$ cat src/rtl/mic1_ctrl_pkg.sv
// Shared types and build-time defaults for the MIC-1 run controller.
package mic1_ctrl_pkg;

    typedef enum logic [2:0] {
        StRstHold,
        StStopped,
        StRun,
        StStep,
        StHalted
    } run_state_t;

    localparam int unsigned CeDivDefault     = 1;
    localparam int unsigned RstCyclesDefault = 16;
    // Wide enough for a terminal count of 2^24-1.
    localparam int unsigned CeDivW           = 24;

endpackage

$ cat src/rtl/cpu_ce_div.sv
// Loadable modulo-CeDiv counter; tc_o flags the last count before wrapping to zero.
module cpu_ce_div #(
    parameter int unsigned CeDiv = 1,
    parameter int unsigned Width = 24
) (
    input  logic             clk_i,
    input  logic             rst_ni,
    input  logic             clr_i,
    input  logic             en_i,
    input  logic             load_i,
    input  logic [Width-1:0] load_val_i,
    output logic             tc_o
);

    localparam logic [Width-1:0] Last = Width'(CeDiv - 1);

    logic [Width-1:0] cnt_q, cnt_d;

    assign tc_o = (cnt_q == Last);

    always_comb begin
        cnt_d = cnt_q;
        if (clr_i) begin
            cnt_d = '0;
        end else if (load_i) begin
            cnt_d = load_val_i;
        end else if (en_i) begin
            cnt_d = tc_o ? '0 : cnt_q + Width'(1);
        end
    end

    always_ff @(posedge clk_i or negedge rst_ni) begin
        if (!rst_ni) begin
            cnt_q <= '0;
        end else begin
            cnt_q <= cnt_d;
        end
    end

endmodule

$ cat src/rtl/cpu_run_ctrl.sv
// Run/stop/step/reset controller pacing the MIC-1 datapath via a registered clock
// enable and synchronous reset, with status flags and an executed-cycle counter.
module cpu_run_ctrl
    import mic1_ctrl_pkg::*;
#(
    parameter int unsigned CE_DIV     = CeDivDefault,
    parameter int unsigned RST_CYCLES = RstCyclesDefault,
    parameter int unsigned CNT_W      = 32
) (
    input  logic             clk,
    input  logic             reset_,
    input  logic             cmd_run,
    input  logic             cmd_stop,
    input  logic             cmd_step,
    input  logic             cmd_reset,
    input  logic             cpu_halt,
    output logic             cpu_ce,
    output logic             cpu_rst_,
    output logic             running,
    output logic             stopped,
    output logic             halted,
    output logic             in_reset,
    output logic [CNT_W-1:0] cycle_cnt
);

    localparam logic [7:0] RstLast = 8'(RST_CYCLES - 1);

    run_state_t       state_q, state_d;
    logic [7:0]       rst_cnt_q, rst_cnt_d;
    logic [CNT_W-1:0] cnt_q, cnt_d;
    logic             ce_q, ce_d;
    logic             rst_n_q, rst_n_d;
    logic             div_tc, div_clr, div_en;

    always_comb begin
        state_d = state_q;
        unique case (state_q)
            StRstHold: begin
                if (rst_cnt_q == RstLast) state_d = StStopped;
            end
            // STEP resolves its one cycle with STOPPED semantics.
            StStopped, StStep: begin
                if (cmd_reset)     state_d = StRstHold;
                else if (cpu_halt) state_d = StHalted;
                else if (cmd_stop) state_d = StStopped;
                else if (cmd_run)  state_d = StRun;
                else if (cmd_step) state_d = StStep;
                else               state_d = StStopped;
            end
            StRun: begin
                if (cmd_reset)     state_d = StRstHold;
                else if (cpu_halt) state_d = StHalted;
                else if (cmd_stop) state_d = StStopped;
            end
            StHalted: begin
                if (cmd_reset) state_d = StRstHold;
            end
            default: state_d = StRstHold;
        endcase
    end

    always_comb begin
        rst_cnt_d = '0;
        if (state_q == StRstHold && state_d == StRstHold) begin
            rst_cnt_d = rst_cnt_q + 8'd1;
        end

        // A pending pulse may finish on stop/halt, but never leaks into a reset hold.
        ce_d    = (state_d != StRstHold) &&
                  ((state_q == StRun && div_tc) || state_q == StStep);
        rst_n_d = (state_d != StRstHold);

        cnt_d = cnt_q + CNT_W'(ce_q);
        if (state_d == StRstHold && state_q != StRstHold) begin
            cnt_d = '0;
        end
    end

    assign div_en  = (state_q == StRun);
    assign div_clr = (state_d == StRun) && (state_q != StRun);

    cpu_ce_div #(
        .CeDiv(CE_DIV),
        .Width(CeDivW)
    ) u_ce_div (
        .clk_i     (clk),
        .rst_ni    (reset_),
        .clr_i     (div_clr),
        .en_i      (div_en),
        .load_i    (1'b0),
        .load_val_i('0),
        .tc_o      (div_tc)
    );

    always_ff @(posedge clk or negedge reset_) begin
        if (!reset_) begin
            state_q   <= StRstHold;
            rst_cnt_q <= '0;
            cnt_q     <= '0;
            ce_q      <= 1'b0;
            rst_n_q   <= 1'b0;
        end else begin
            state_q   <= state_d;
            rst_cnt_q <= rst_cnt_d;
            cnt_q     <= cnt_d;
            ce_q      <= ce_d;
            rst_n_q   <= rst_n_d;
        end
    end

    assign cpu_ce    = ce_q;
    assign cpu_rst_  = rst_n_q;
    assign running   = (state_q == StRun);
    assign stopped   = (state_q == StStopped);
    assign halted    = (state_q == StHalted);
    assign in_reset  = (state_q == StRstHold);
    assign cycle_cnt = cnt_q;

endmodule

$ cat config.mk
export PLATFORM = asap7
export DESIGN_NAME = cpu_run_ctrl
export DESIGN_NICKNAME = d
export VERILOG_FILES = /design/src/rtl/mic1_ctrl_pkg.sv /design/src/rtl/cpu_ce_div.sv /design/src/rtl/cpu_run_ctrl.sv
export SDC_FILE = /design/constraint.sdc
export NUM_CORES = 1
export LEC_CHECK = 0
export ABC_AREA = 1
export BUFFER_PORTS_ARGS = -buffer_cell BUFx2_ASAP7_75t_R
export CORE_MARGIN = 0.75
export CORE_UTILIZATION = 40
export CORNER = WC
export DETAILED_ROUTE_END_ITERATION = 8
export GPL_TIMING_DRIVEN = 0
export PLACE_DENSITY_LB_ADDON = 0.3
export SLEW_MARGIN = 15
export SYNTH_ARGS = -nofsm -noshare
export SYNTH_HDL_FRONTEND = slang
export SYNTH_SLANG_ARGS = --single-unit
export TNS_END_PERCENT = 30
$ cat constraint.sdc
# times in ps, capacitances in fF
create_clock -name clk -period 485 [get_ports clk]
set_input_delay 0 -clock clk [delete_from_list [all_inputs] [get_ports clk]]
set_output_delay 0 -clock clk [all_outputs]
set_load 0.5 [all_outputs]
==> impl_results.md, run 1 <==
* Status: completed
* Area share of fa/ha/maj cells after synthesis at 0
* Crit path time final at 471 ps
* Nets@finish at 661
* Clock Path Buffers at 2
* FF-to-FF End: u_ce_div.cnt_q[21]
* Cell Pwr Density at 5160 mW/mm^2
* Clock Latency Late Sink at 95 ps
* Length of routed wiring on M2 at 478 um
* DR WL M3 at 641 um
* Synthesized cell area at 67.6 sq um
* Vias in the first global route at 4475
* CP Class: reg2reg
* Initial DRC Count at 73
* Cells after DPL at 711
* CTS H-tree lvls at 3
* Synth top area cells: DFFASRHQNx1 (39%), NOR2x1 (9.8%), NAND2x1 (8.2%)
* First-pass GRT wire length at around 2000 um
* Setup_tns at 0 ps
* Switching share of power at 0.412
* Clk pwr share at 0.206
* Synth cell count leaders: INVx1 (82), NOR2x1 (76), DFFASRHQNx1 (69)
* Total Routing Usage GR at 0.0749
* Compound-Gate Fraction of Synth Area at 0.123
* Root Buffer Master: BUFx4
* Worst Hold Slack at 1.02 ps
* Top cell type's share of synthesized area at 0.387
* Maximum clock frequency at 2120 MHz
* Yosys top cell by area: DFFASRHQNx1
* Pre-antenna DRT Iters at 4
* R2R cell count at 10
* IO Port Bufs at 44
* Finish-stage setup viols at 0
* Area post-placement at 77.2 sq um
* Dpl ws at -42.4 ps
* Site row count at 47
* Design Area, Final at slightly above 80 sq um
* DR WL M4 at 74 um
* XOR/XNOR Fraction of Synth Area at 0.0546
* Critical Path Fanout Max at 10
* Placer Congestion at 0.554
* Dominant synthesized flop cell: DFFASRHQNx1
* Synth warn at 1
* Core Util, Final at 0.493
* Tcrit/Tclk final at 0.971
* Critical path capture point type: register
* Cell variety after synth at 30
* Most numerous cell in the Yosys netlist: INVx1
* Final hold vios at 0
* Non-Filler Instances at 753
* P_int at 245 uW
* Comb pwr share at 0.420
* Clock Pin Slew Worst Setup and Hold Paths at 38 ps
* Simple-gate share of the synthesized area at 0.352
* Wire per inst at 1.63 um
* Sequential cell area at 26.2 sq um
* Type of the worst min-delay path: in2async
* I/O Pins at 45
* Die height at 14.5 um
* Area Growth Syn to Fin at 20.0%
* Area occupied by multi-input gates at around 36 sq um
* Startpoint Class: register
* Die Wd at 14.5 um
* Seq pwr share at 0.375
* Ant diodes at 0
* Slew Viols, Final at 0
* Worst r2r src: state_q[1]
* GRT overflow at 0
* Detailed-route via count at 4577
* Leak Pwr at 929 nW
* Residual DRC at 0
* Die area at 210 sq um
* Sw power at 172 uW
* Initial Utilization at 0.411
* Worst slew pin tran at 176 ps
* Post-Syn Instances at approximately 500
* Clock sink count at 69
* Share of cells above drive strength 1 at 0.258
* Worst stage delay on the critical path at around 110 ps
* WP data required at 549 ps
* Clk_skew at 6.87 ps
* Fill cell count at approximately 870
* Final ANT Viol Nets at 0
* Arrival @ worst endpoint at 535 ps
* Async SR Flop Fraction at 1.00
* WL final at 1230 um
* RSZ-0062 raised after global routing: no
* CTS tree: done
* Largest family of logic cells by synthesized area: simple AND/OR/NAND/NOR gates
* R2R Setup Slk at 14 ps
* CP Cell Sequence: BUFx2 -> NAND2x2 -> AND2x2 -> AND2x2 -> OAI21x1 -> NAND2x2 -> AND2x4 -> BUFx6f -> NAND2x1 -> OAI21x1
* Largest net degree at the start of global routing at 26
* #FFs+latches synth at 69
* Sequential element share of the synthesized area at 0.387
* Post-route setup slack at 13.9 ps
* Maxcap violations at 0
* Syn_area_per_cell at 0.134 sq um
* Core area at around 160 sq um
* Final Total Pwr at 418 uW
* Cts bufs inserted at 9
* Critical path's slowest cell: DFFASRHQNx1
* Placed wire-length estimate at 954 um
* Peak VDD IR at around 1.6 mV
* Relative slew slack at 0.450
* Vias per cell at 6.08
-- cell families (layout without fill, tap and decap cells) --
| family | Yosys count | count (layout) |
|---|---|---|
| simple gates | 235 | 235 |
| buf+inv | 103 | 191 |
| compound gates | 72 | 72 |
| flops | 69 | 69 |
| xor+xnor | 23 | 23 |
| other cells | 1 | 69 |
-- metal layers --
| layer | part of all wire | vias up | GRT usage |
|---|---|---|---|
| M6 | 0 | 0 | 0 |
| M4 | 0.060 | 34 | 0.0182 |
| M7 | 0 | - | 0 |
| M5 | 0.026 | 0 | 0.0235 |
| M3 | 0.52 | 190 | 0.161 |
| M2 | 0.39 | 2545 | 0.160 |
| M1 | - | 1808 | - |
-- area by class of cell --
cell class	instances	area share
timing repair buffer	72	0.0732
inverter	83	0.0459
tap	94	0.0338
tie	69	0.0372
clock buffer	9	0.0113
sequential	69	0.323
buffer	20	0.0241
clock inverter	7	0.00755
multi-input combinational	330	0.444
-- power by group through the flow --
stage	sequential, mW	combinational [mW]	clock [mW]
global placement	0.159	0.164	0
CTS	0.158	0.176	0.0876
global route	0.159	0.185	0.0920
floorplan	0.156	0.129	0
detailed placement	0.160	0.168	0
finish	0.157	0.175	0.0861
-- worst max-delay path, delay by kind of cell, from the launching register on --
family,cells,cell delay [ps]
buffers and inverters,2,88
AND/OR/NAND/NOR,6,203
flip-flops,1,105
AO/OA/AOI/OAI,2,40
-- flip-flops by register name, indices dropped and copies added (netlist names) --
name	flops
cpu_rst_	1
rst_cnt_q	8
cpu_ce	1
cycle_cnt	32
state_q	3
u_ce_div.cnt_q	24
-- layout by cell type, fill, tap and decap left out --
cell and n:
AND2x2 18, AND2x4 1, AND3x1 17, AND4x1 5, AND5x1 1, AO21x1 10
AOI211x1 3, AOI21x1 17, BUFx16f 2, BUFx2 76, BUFx3 5, BUFx4 10
BUFx6f 8, DFFASRHQNx1 69, INVx1 80, INVx2 2, INVx3 4, INVx5 3
INVx6 1, NAND2x1 59, NAND2x2 6, NAND3x1 19, NOR2x1 76, NOR2x2 2
NOR3x1 19, OA211x2 7, OA21x2 1, OAI21x1 33, OAI22x1 1, OR2x2 1
OR3x1 6, OR4x1 5, TIEHIx1 69, XNOR2x2 3, XOR2x2 20
-- worst max path at each step --
stage	endpoint	startpoint	slack, ps
3_5_place_dp	u_ce_div.cnt_q[18]	state_q[0]	-42
4_1_cts	rst_cnt_q[3]	state_q[1]	5
6_report	u_ce_div.cnt_q[21]	state_q[1]	14
2_1_floorplan	u_ce_div.cnt_q[13]	state_q[0]	4
3_3_place_gp	u_ce_div.cnt_q[22]	state_q[0]	-44
5_1_grt	cycle_cnt[31]	state_q[1]	0.2
-- what timing repair did --
action,4_1_cts,5_1_grt
hold endpoints to repair,72,0
pin swaps,3,7
resized for setup,6,3
hold buffers,11,0
setup buffers,7,7
setup endpoints to repair,55,41
cloned,1,0
Power figures use the tool's default switching activity.
==> run 2, diff against run 1 <==
Settings changed: SETUP_SLACK_MARGIN set to 20.0.
==> impl_results.md, run 2 (synthesized netlist as in run 1, its figures left out) <==
* Largest net degree at the start of global routing at 34 (+31%)
* Die area at 210 sq um (unchanged)
* Finish-stage setup viols at 0 (unchanged)
* Pre-antenna DRT Iters at 4 (unchanged)
* Die height at 14.5 um (unchanged)
* Status: completed
* Site row count at 47 (unchanged)
* Length of routed wiring on M2 at 491 um (+2.7%)
* Fill cell count at 852 (-1.5%)
* Share of cells above drive strength 1 at 0.267 (+0.00870)
* Clock Path Buffers at 2 (unchanged)
* Switching share of power at 0.399 (-0.0133)
* CP Cell Sequence: BUFx3 -> NAND2x2 -> AND2x2 -> AND2x2 -> OAI21x1 -> BUFx6f -> NAND2x2 -> NOR2x2 -> BUFx6f -> AOI21x1
* Wire per inst at 1.64 um (+0.76%)
* Startpoint Class: register
* Non-Filler Instances at 754 (+0.13%)
* DR WL M4 at 75 um (+1.4%)
* Worst slew pin tran at 149 ps (-27.1 ps)
* I/O Pins at 45 (unchanged)
* Sw power at 167 uW (-3.2%)
* Die Wd at 14.5 um (unchanged)
* Type of the worst min-delay path: in2async
* Critical path capture point type: register
* First-pass GRT wire length at 2050 um (+1.0%)
* Core Util, Final at 0.496 (+0.00355)
* Tcrit/Tclk final at 0.944 (-0.0277)
* Worst Hold Slack at 24.1 ps (+23.0 ps)
* Relative slew slack at 0.534 (+0.0848)
* Max reg flops at 32 (unchanged)
* Nets@finish at 663 (+0.30%)
* Peak VDD IR at 1.90 mV (+19%)
* Clk pwr share at 0.199 (-0.007)
* Detailed-route via count at 4542 (-0.76%)
* Total Routing Usage GR at 0.0750 (about the same)
* Critical path's slowest cell: DFFASRHQNx1
* Comb pwr share at 0.427 (+0.007)
* Arrival @ worst endpoint at 521 ps (-14 ps)
* Core area at 164 sq um (unchanged)
* Placer Congestion at 0.565 (+2.0%)
* IO Port Bufs at 44 (unchanged)
* Final hold vios at 0 (unchanged)
* Cells after DPL at 711 (unchanged)
* Area post-placement at 77.3 sq um (+0.17%)
* Clock Latency Late Sink at 92 ps (-4 ps)
* CTS tree: done
* RSZ-0062 raised after global routing: yes
* CP bufs+invs at 3 (+1)
* Clock Pin Slew Worst Setup and Hold Paths at 35 ps (-3 ps)
* Maximum clock frequency at 2190 MHz (+2.9%)
* Critical Path Fanout Max at 10 (unchanged)
* Cell Pwr Density at 5120 mW/mm^2 (-0.71%)
* Area Growth Syn to Fin at 20.8%
* CTS H-tree lvls at 3 (unchanged)
* P_int at 250 uW (+2.3%)
* Initial Utilization at 0.411 (unchanged)
* Seq pwr share at 0.374 (about the same)
* Worst stage delay on the critical path at 104 ps (about the same)
* CP Class: reg2reg
* Most frequent cells in the layout: INVx1 (79), BUFx2 (79), NOR2x1 (75)
* Top Metal Used: M5
* Slew Viols, Final at 0 (unchanged)
* Final ANT Viol Nets at 0 (unchanged)
* Clk_skew at 6.55 ps (-0.317 ps)
* WL final at 1240 um (+0.90%)
* Clock sink count at 69 (unchanged)
* Initial DRC Count at 127 (+74%)
* WP data required at 548 ps (about the same)
* Ant diodes at 0 (unchanged)
* Leak Pwr at 936 nW (+0.79%)
* Placed wire-length estimate at 939 um (-1.6%)
* Vias per cell at 6.02 (-0.90%)
* Root Buffer Master: BUFx4
* Residual DRC at 0 (unchanged)
* Delay-heaviest family, CP: simple AND/OR/NAND/NOR gates
* Design Area, Final at 81.6 sq um (+0.72%)
* GRT overflow at 0 (unchanged)
* Maxcap violations at 0 (unchanged)
* Vias in the first global route at 4565 (+2.0%)
* Crit path time final at 458 ps (-13.5 ps)
* DR WL M3 at 650 um (+1.4%)
* Cts bufs inserted at 9 (unchanged)
run 2: path summary, 6_finish.rpt:
| kind | endpoint | slack, ps | start | cells past startpoint |
|---|---|---|---|---|
| worst max-delay path | cycle_cnt[31] | 27 | state_q[1] | 10 |
| max in group asynchronous | state_q[2] | 368 | reset_ | 7 |
| worst min register to register | cycle_cnt[29] | 92 | cycle_cnt[29] | 1 |
| worst max register to register | cycle_cnt[31] | 27 | state_q[1] | 10 |
| min in group clk | state_q[2] | 27 | cmd_reset | 6 |
| worst min-delay path | cycle_cnt[28] | 24 | reset_ | 6 |
run 2: metrics by stage:
| step | worst slack (ps) | TNS (ps) | power (mW) |
|---|---|---|---|
| finish | 27.4 | 0 | 0.418 |
| CTS | 16.9 | 0 | 0.417 |
| floorplan | 18.9 | 0 | 0.285 |
| global route | 12.2 | 0 | 0.436 |
| global placement | -30.4 | -337 | 0.323 |
| detailed placement | -35.9 | -557 | 0.328 |
run 2: repair_timing:
item,CTS,global route
hold buffers,13,0
pin swaps,9,4
setup buffers,16,5
hold endpoints to repair,71,0
gates resized for setup,5,11
cloned,0,1
endpoints found under the setup margin,54,39
run 2: final cells by class:
type,count,area [sq um],area share
Clock buffer,11,1.17,0.0143
Clock inverter,4,0.292,0.00357
Timing Repair Buffer,81,6.77,0.0829
Multi-Input combinational cell,330,36.3,0.444
Tap cell,94,2.74,0.0336
Tie cell,69,3.02,0.0370
Inverter,83,3.73,0.0457
Sequential cell,69,26.2,0.320
Buffer,13,1.50,0.0184
run 2: power by group through the flow:
stage	logic [mW]	clock network [mW]	registers, mW
after detailed placement	0.168	0	0.160
after global placement	0.164	0	0.159
after global routing	0.188	0.0890	0.159
final	0.178	0.0832	0.157
after CTS	0.176	0.0846	0.157
after floorplan	0.129	0	0.156
run 2: layer usage:
metal  vias up  global-route usage
M1        1810                   -
M2        2552               0.166
M3         149               0.161
M4          31              0.0184
M5           0              0.0174
M6           0                   0
M7           -                   0
run 2: worst reg2reg max path: cells and delay by family, from the launching register on:
kind            cells  stage delay, ps
buf+inv             3             121
compound gates      2              54
flops               1             104
simple gates        5             152
==> run 3, diff against run 2 <==
Settings changed: CORE_UTILIZATION 40 to 42.
==> impl_results.md, run 3 (synthesized netlist as in run 1, its figures left out) <==
* Status: completed
* Type of the worst min-delay path: in2async
* Largest net degree at the start of global routing at 25 (-26%)
* Die area at 201 sq um (-4.3%)
* WL final at 1250 um (+0.65%)
* Cells after DPL at 709 (-0.28%)
* Tcrit/Tclk final at 0.947 (+0.00338)
* Vias per cell at 6.02 (-0.11%)
* Cell Pwr Density at 5130 mW/mm^2 (+0.20%)
* Relative slew slack at 0.468 (-0.0663)
* M3 Use GR at 0.176 (+0.0148)
* Clk_skew at 6.68 ps (+0.129 ps)
* Nets@finish at 670 (+1.1%)
* Slew Viols, Final at 0 (unchanged)
* Non-Filler Instances at 760 (+0.80%)
* Root Buffer Master: BUFx4
* Area post-placement at 77.1 sq um (-0.23%)
* Max reg flops at 32 (unchanged)
* Fill cell count at 807 (-5.3%)
* Maximum clock frequency at 2180 MHz (-0.36%)
* Total Routing Usage GR at 0.0810 (+0.00604)
* Initial Utilization at 0.431 (+0.0197)
* Final ANT Viol Nets at 0 (unchanged)
* Core area at 157 sq um (-4.6%)
* CTS tree: done
* Critical Path Fanout Max at 4 (-6)
* Most common cell after layout, fill and taps aside: BUFx2
* Worst slew pin tran at 170 ps (+21.2 ps)
* Area occupied by multi-input gates at 36.3 sq um (unchanged)
* IO Port Bufs at 44 (unchanged)
* Arrival @ worst endpoint at 524 ps (+3 ps)
* Crit path time final at 459 ps (+1.64 ps)
* Initial DRC Count at 66 (-48%)
* Share of cells above drive strength 1 at 0.274 (+0.00729)
* Clock Pin Slew Worst Setup and Hold Paths at 35 ps (about the same)
* Clock sink count at 69 (unchanged)
* GRT M2 Usage at 0.175 (+0.00911)
* GRT overflow at 0 (unchanged)
* Pre-antenna DRT Iters at 4 (unchanged)
* Leak Pwr at 952 nW (+1.7%)
* Final hold vios at 0 (unchanged)
* Critical path capture point type: register
* Residual DRC at 0 (unchanged)
* Detailed-route via count at 4573 (+0.68%)
* Cts bufs inserted at 9 (unchanged)
* Global route hottest layer: M3
* GRT M4 Usage at 0.0181 (-0.000244)
* Die Wd at 14.2 um (-2.2%)
* Most frequent cells in the layout: BUFx2 (82), INVx1 (79), NOR2x1 (75)
* Ant diodes at 0 (unchanged)
* Clock Latency Late Sink at 92 ps (about the same)
* RSZ-0062 raised after global routing: yes
* WP data required at 549 ps (about the same)
* Wire per inst at 1.64 um (-0.15%)
* Maxcap violations at 0 (unchanged)
* Sequential cell area at 26.2 sq um (unchanged)
* Startpoint Class: register
* First-pass GRT wire length at 2070 um (+0.78%)
* CTS H-tree lvls at 3 (unchanged)
* Vias in the first global route at 4495 (-1.5%)
* Final Total Pwr at 421 uW (+0.68%)
* Peak VDD IR at 1.81 mV (-4.6%)
* Setup_tns at 0 ps (unchanged)
* I/O Pins at 45 (unchanged)
* Area Growth Syn to Fin at 21.4%
* Placed wire-length estimate at 937 um (-0.22%)
* Clock Path Buffers at 2 (unchanged)
* Finish-stage setup viols at 0 (unchanged)
* Die height at 14.2 um (-2.2%)
* CP Class: reg2reg
* Design Area, Final at 82.0 sq um (+0.48%)
* Placer Congestion at 0.574 (+1.7%)
* Site row count at 46 (-2.1%)
==> run 3: cell count changes in the layout (fill, tap and decap cells not counted) <==
cell | previous run | this run
BUFx10 | 0 | 1
BUFx12f | 1 | 3
INVx4 | 0 | 1
BUFx3 | 3 | 11
AND2x4 | 1 | 2
AND2x2 | 18 | 17
BUFx4f | 0 | 1
BUFx2 | 79 | 82
BUFx6f | 9 | 6
NAND2x1 | 58 | 59
BUFx8 | 1 | 0
NAND2x2 | 7 | 6
INVx3 | 4 | 2
BUFx16f | 2 | 0
==> run 3: what timing repair did <==
item                                    in CTS  in global routing
setup buffers                               14                 10
endpoints found under the setup margin      55                 47
pin swaps                                    8                  4
resized for setup                            6                  9
endpoints found under the hold margin       71                  0
gates cloned                                 1                  0
hold buffers                                12                  0
==> run 3: per-stage QoR <==
stage               hold WS [ps]  worst slack [ps]  utilization
finish                      4.02              25.8        0.523
global route                4.27              11.3        0.523
CTS                         2.90              16.7        0.516
detailed placement          27.6             -36.9        0.492
global placement            28.4             -29.9        0.488
floorplan                  -28.2              18.9            -
==> run 3: layout make-up <==
class	instances	area share
Multi-Input combinational cell	330	0.442
Buffer	18	0.0235
Clock buffer	13	0.0163
Inverter	83	0.0455
Timing Repair Buffer	83	0.0814
Sequential cell	69	0.319
Tap cell	92	0.0327
Tie cell	69	0.0368
Clock inverter	3	0.00284
==> run 3: layer usage <==
metal | wire length, um | vias to the layer above | share of wire
M2 | 463 | 2534 | 0.37
M6 | 0 | 0 | 0
M4 | 96 | 31 | 0.077
M7 | 0 | - | 0
M5 | 31 | 0 | 0.025
M3 | 654 | 183 | 0.52
M1 | - | 1825 | -
==> run 3: final timing paths <==
| path | from | to | slack, ps | cells after the start |
|---|---|---|---|---|
| min in group clk | cmd_stop | state_q[1] | 29 | 8 |
| max reg2reg | state_q[1] | cycle_cnt[1] | 26 | 10 |
| min reg2reg | cycle_cnt[29] | cycle_cnt[29] | 92 | 1 |
| max in group asynchronous | reset_ | state_q[2] | 388 | 5 |
| min | reset_ | cycle_cnt[21] | 4 | 5 |
| max | state_q[1] | cycle_cnt[1] | 26 | 10 |
==> run 3: power by group <==
| group | switching (mW) | internal, mW | leakage, nW |
|---|---|---|---|
| Sequential | 0.0250 | 0.132 | 134 |
| Clock | 0.0470 | 0.0396 | 25.5 |
| Combinational | 0.0942 | 0.0825 | 793 |
| Total | 0.166 | 0.254 | 952 |
==> run 3: worst max-delay path: stages, from the launching register on <==
cell and delay (ps):
DFFASRHQNx1 103, BUFx3 40, NAND2x2 28, AND2x2 38, AND2x4 28, OAI21x1 26, BUFx6f 37, NAND2x2 31
BUFx3 38, OA211x2 38, BUFx2 26
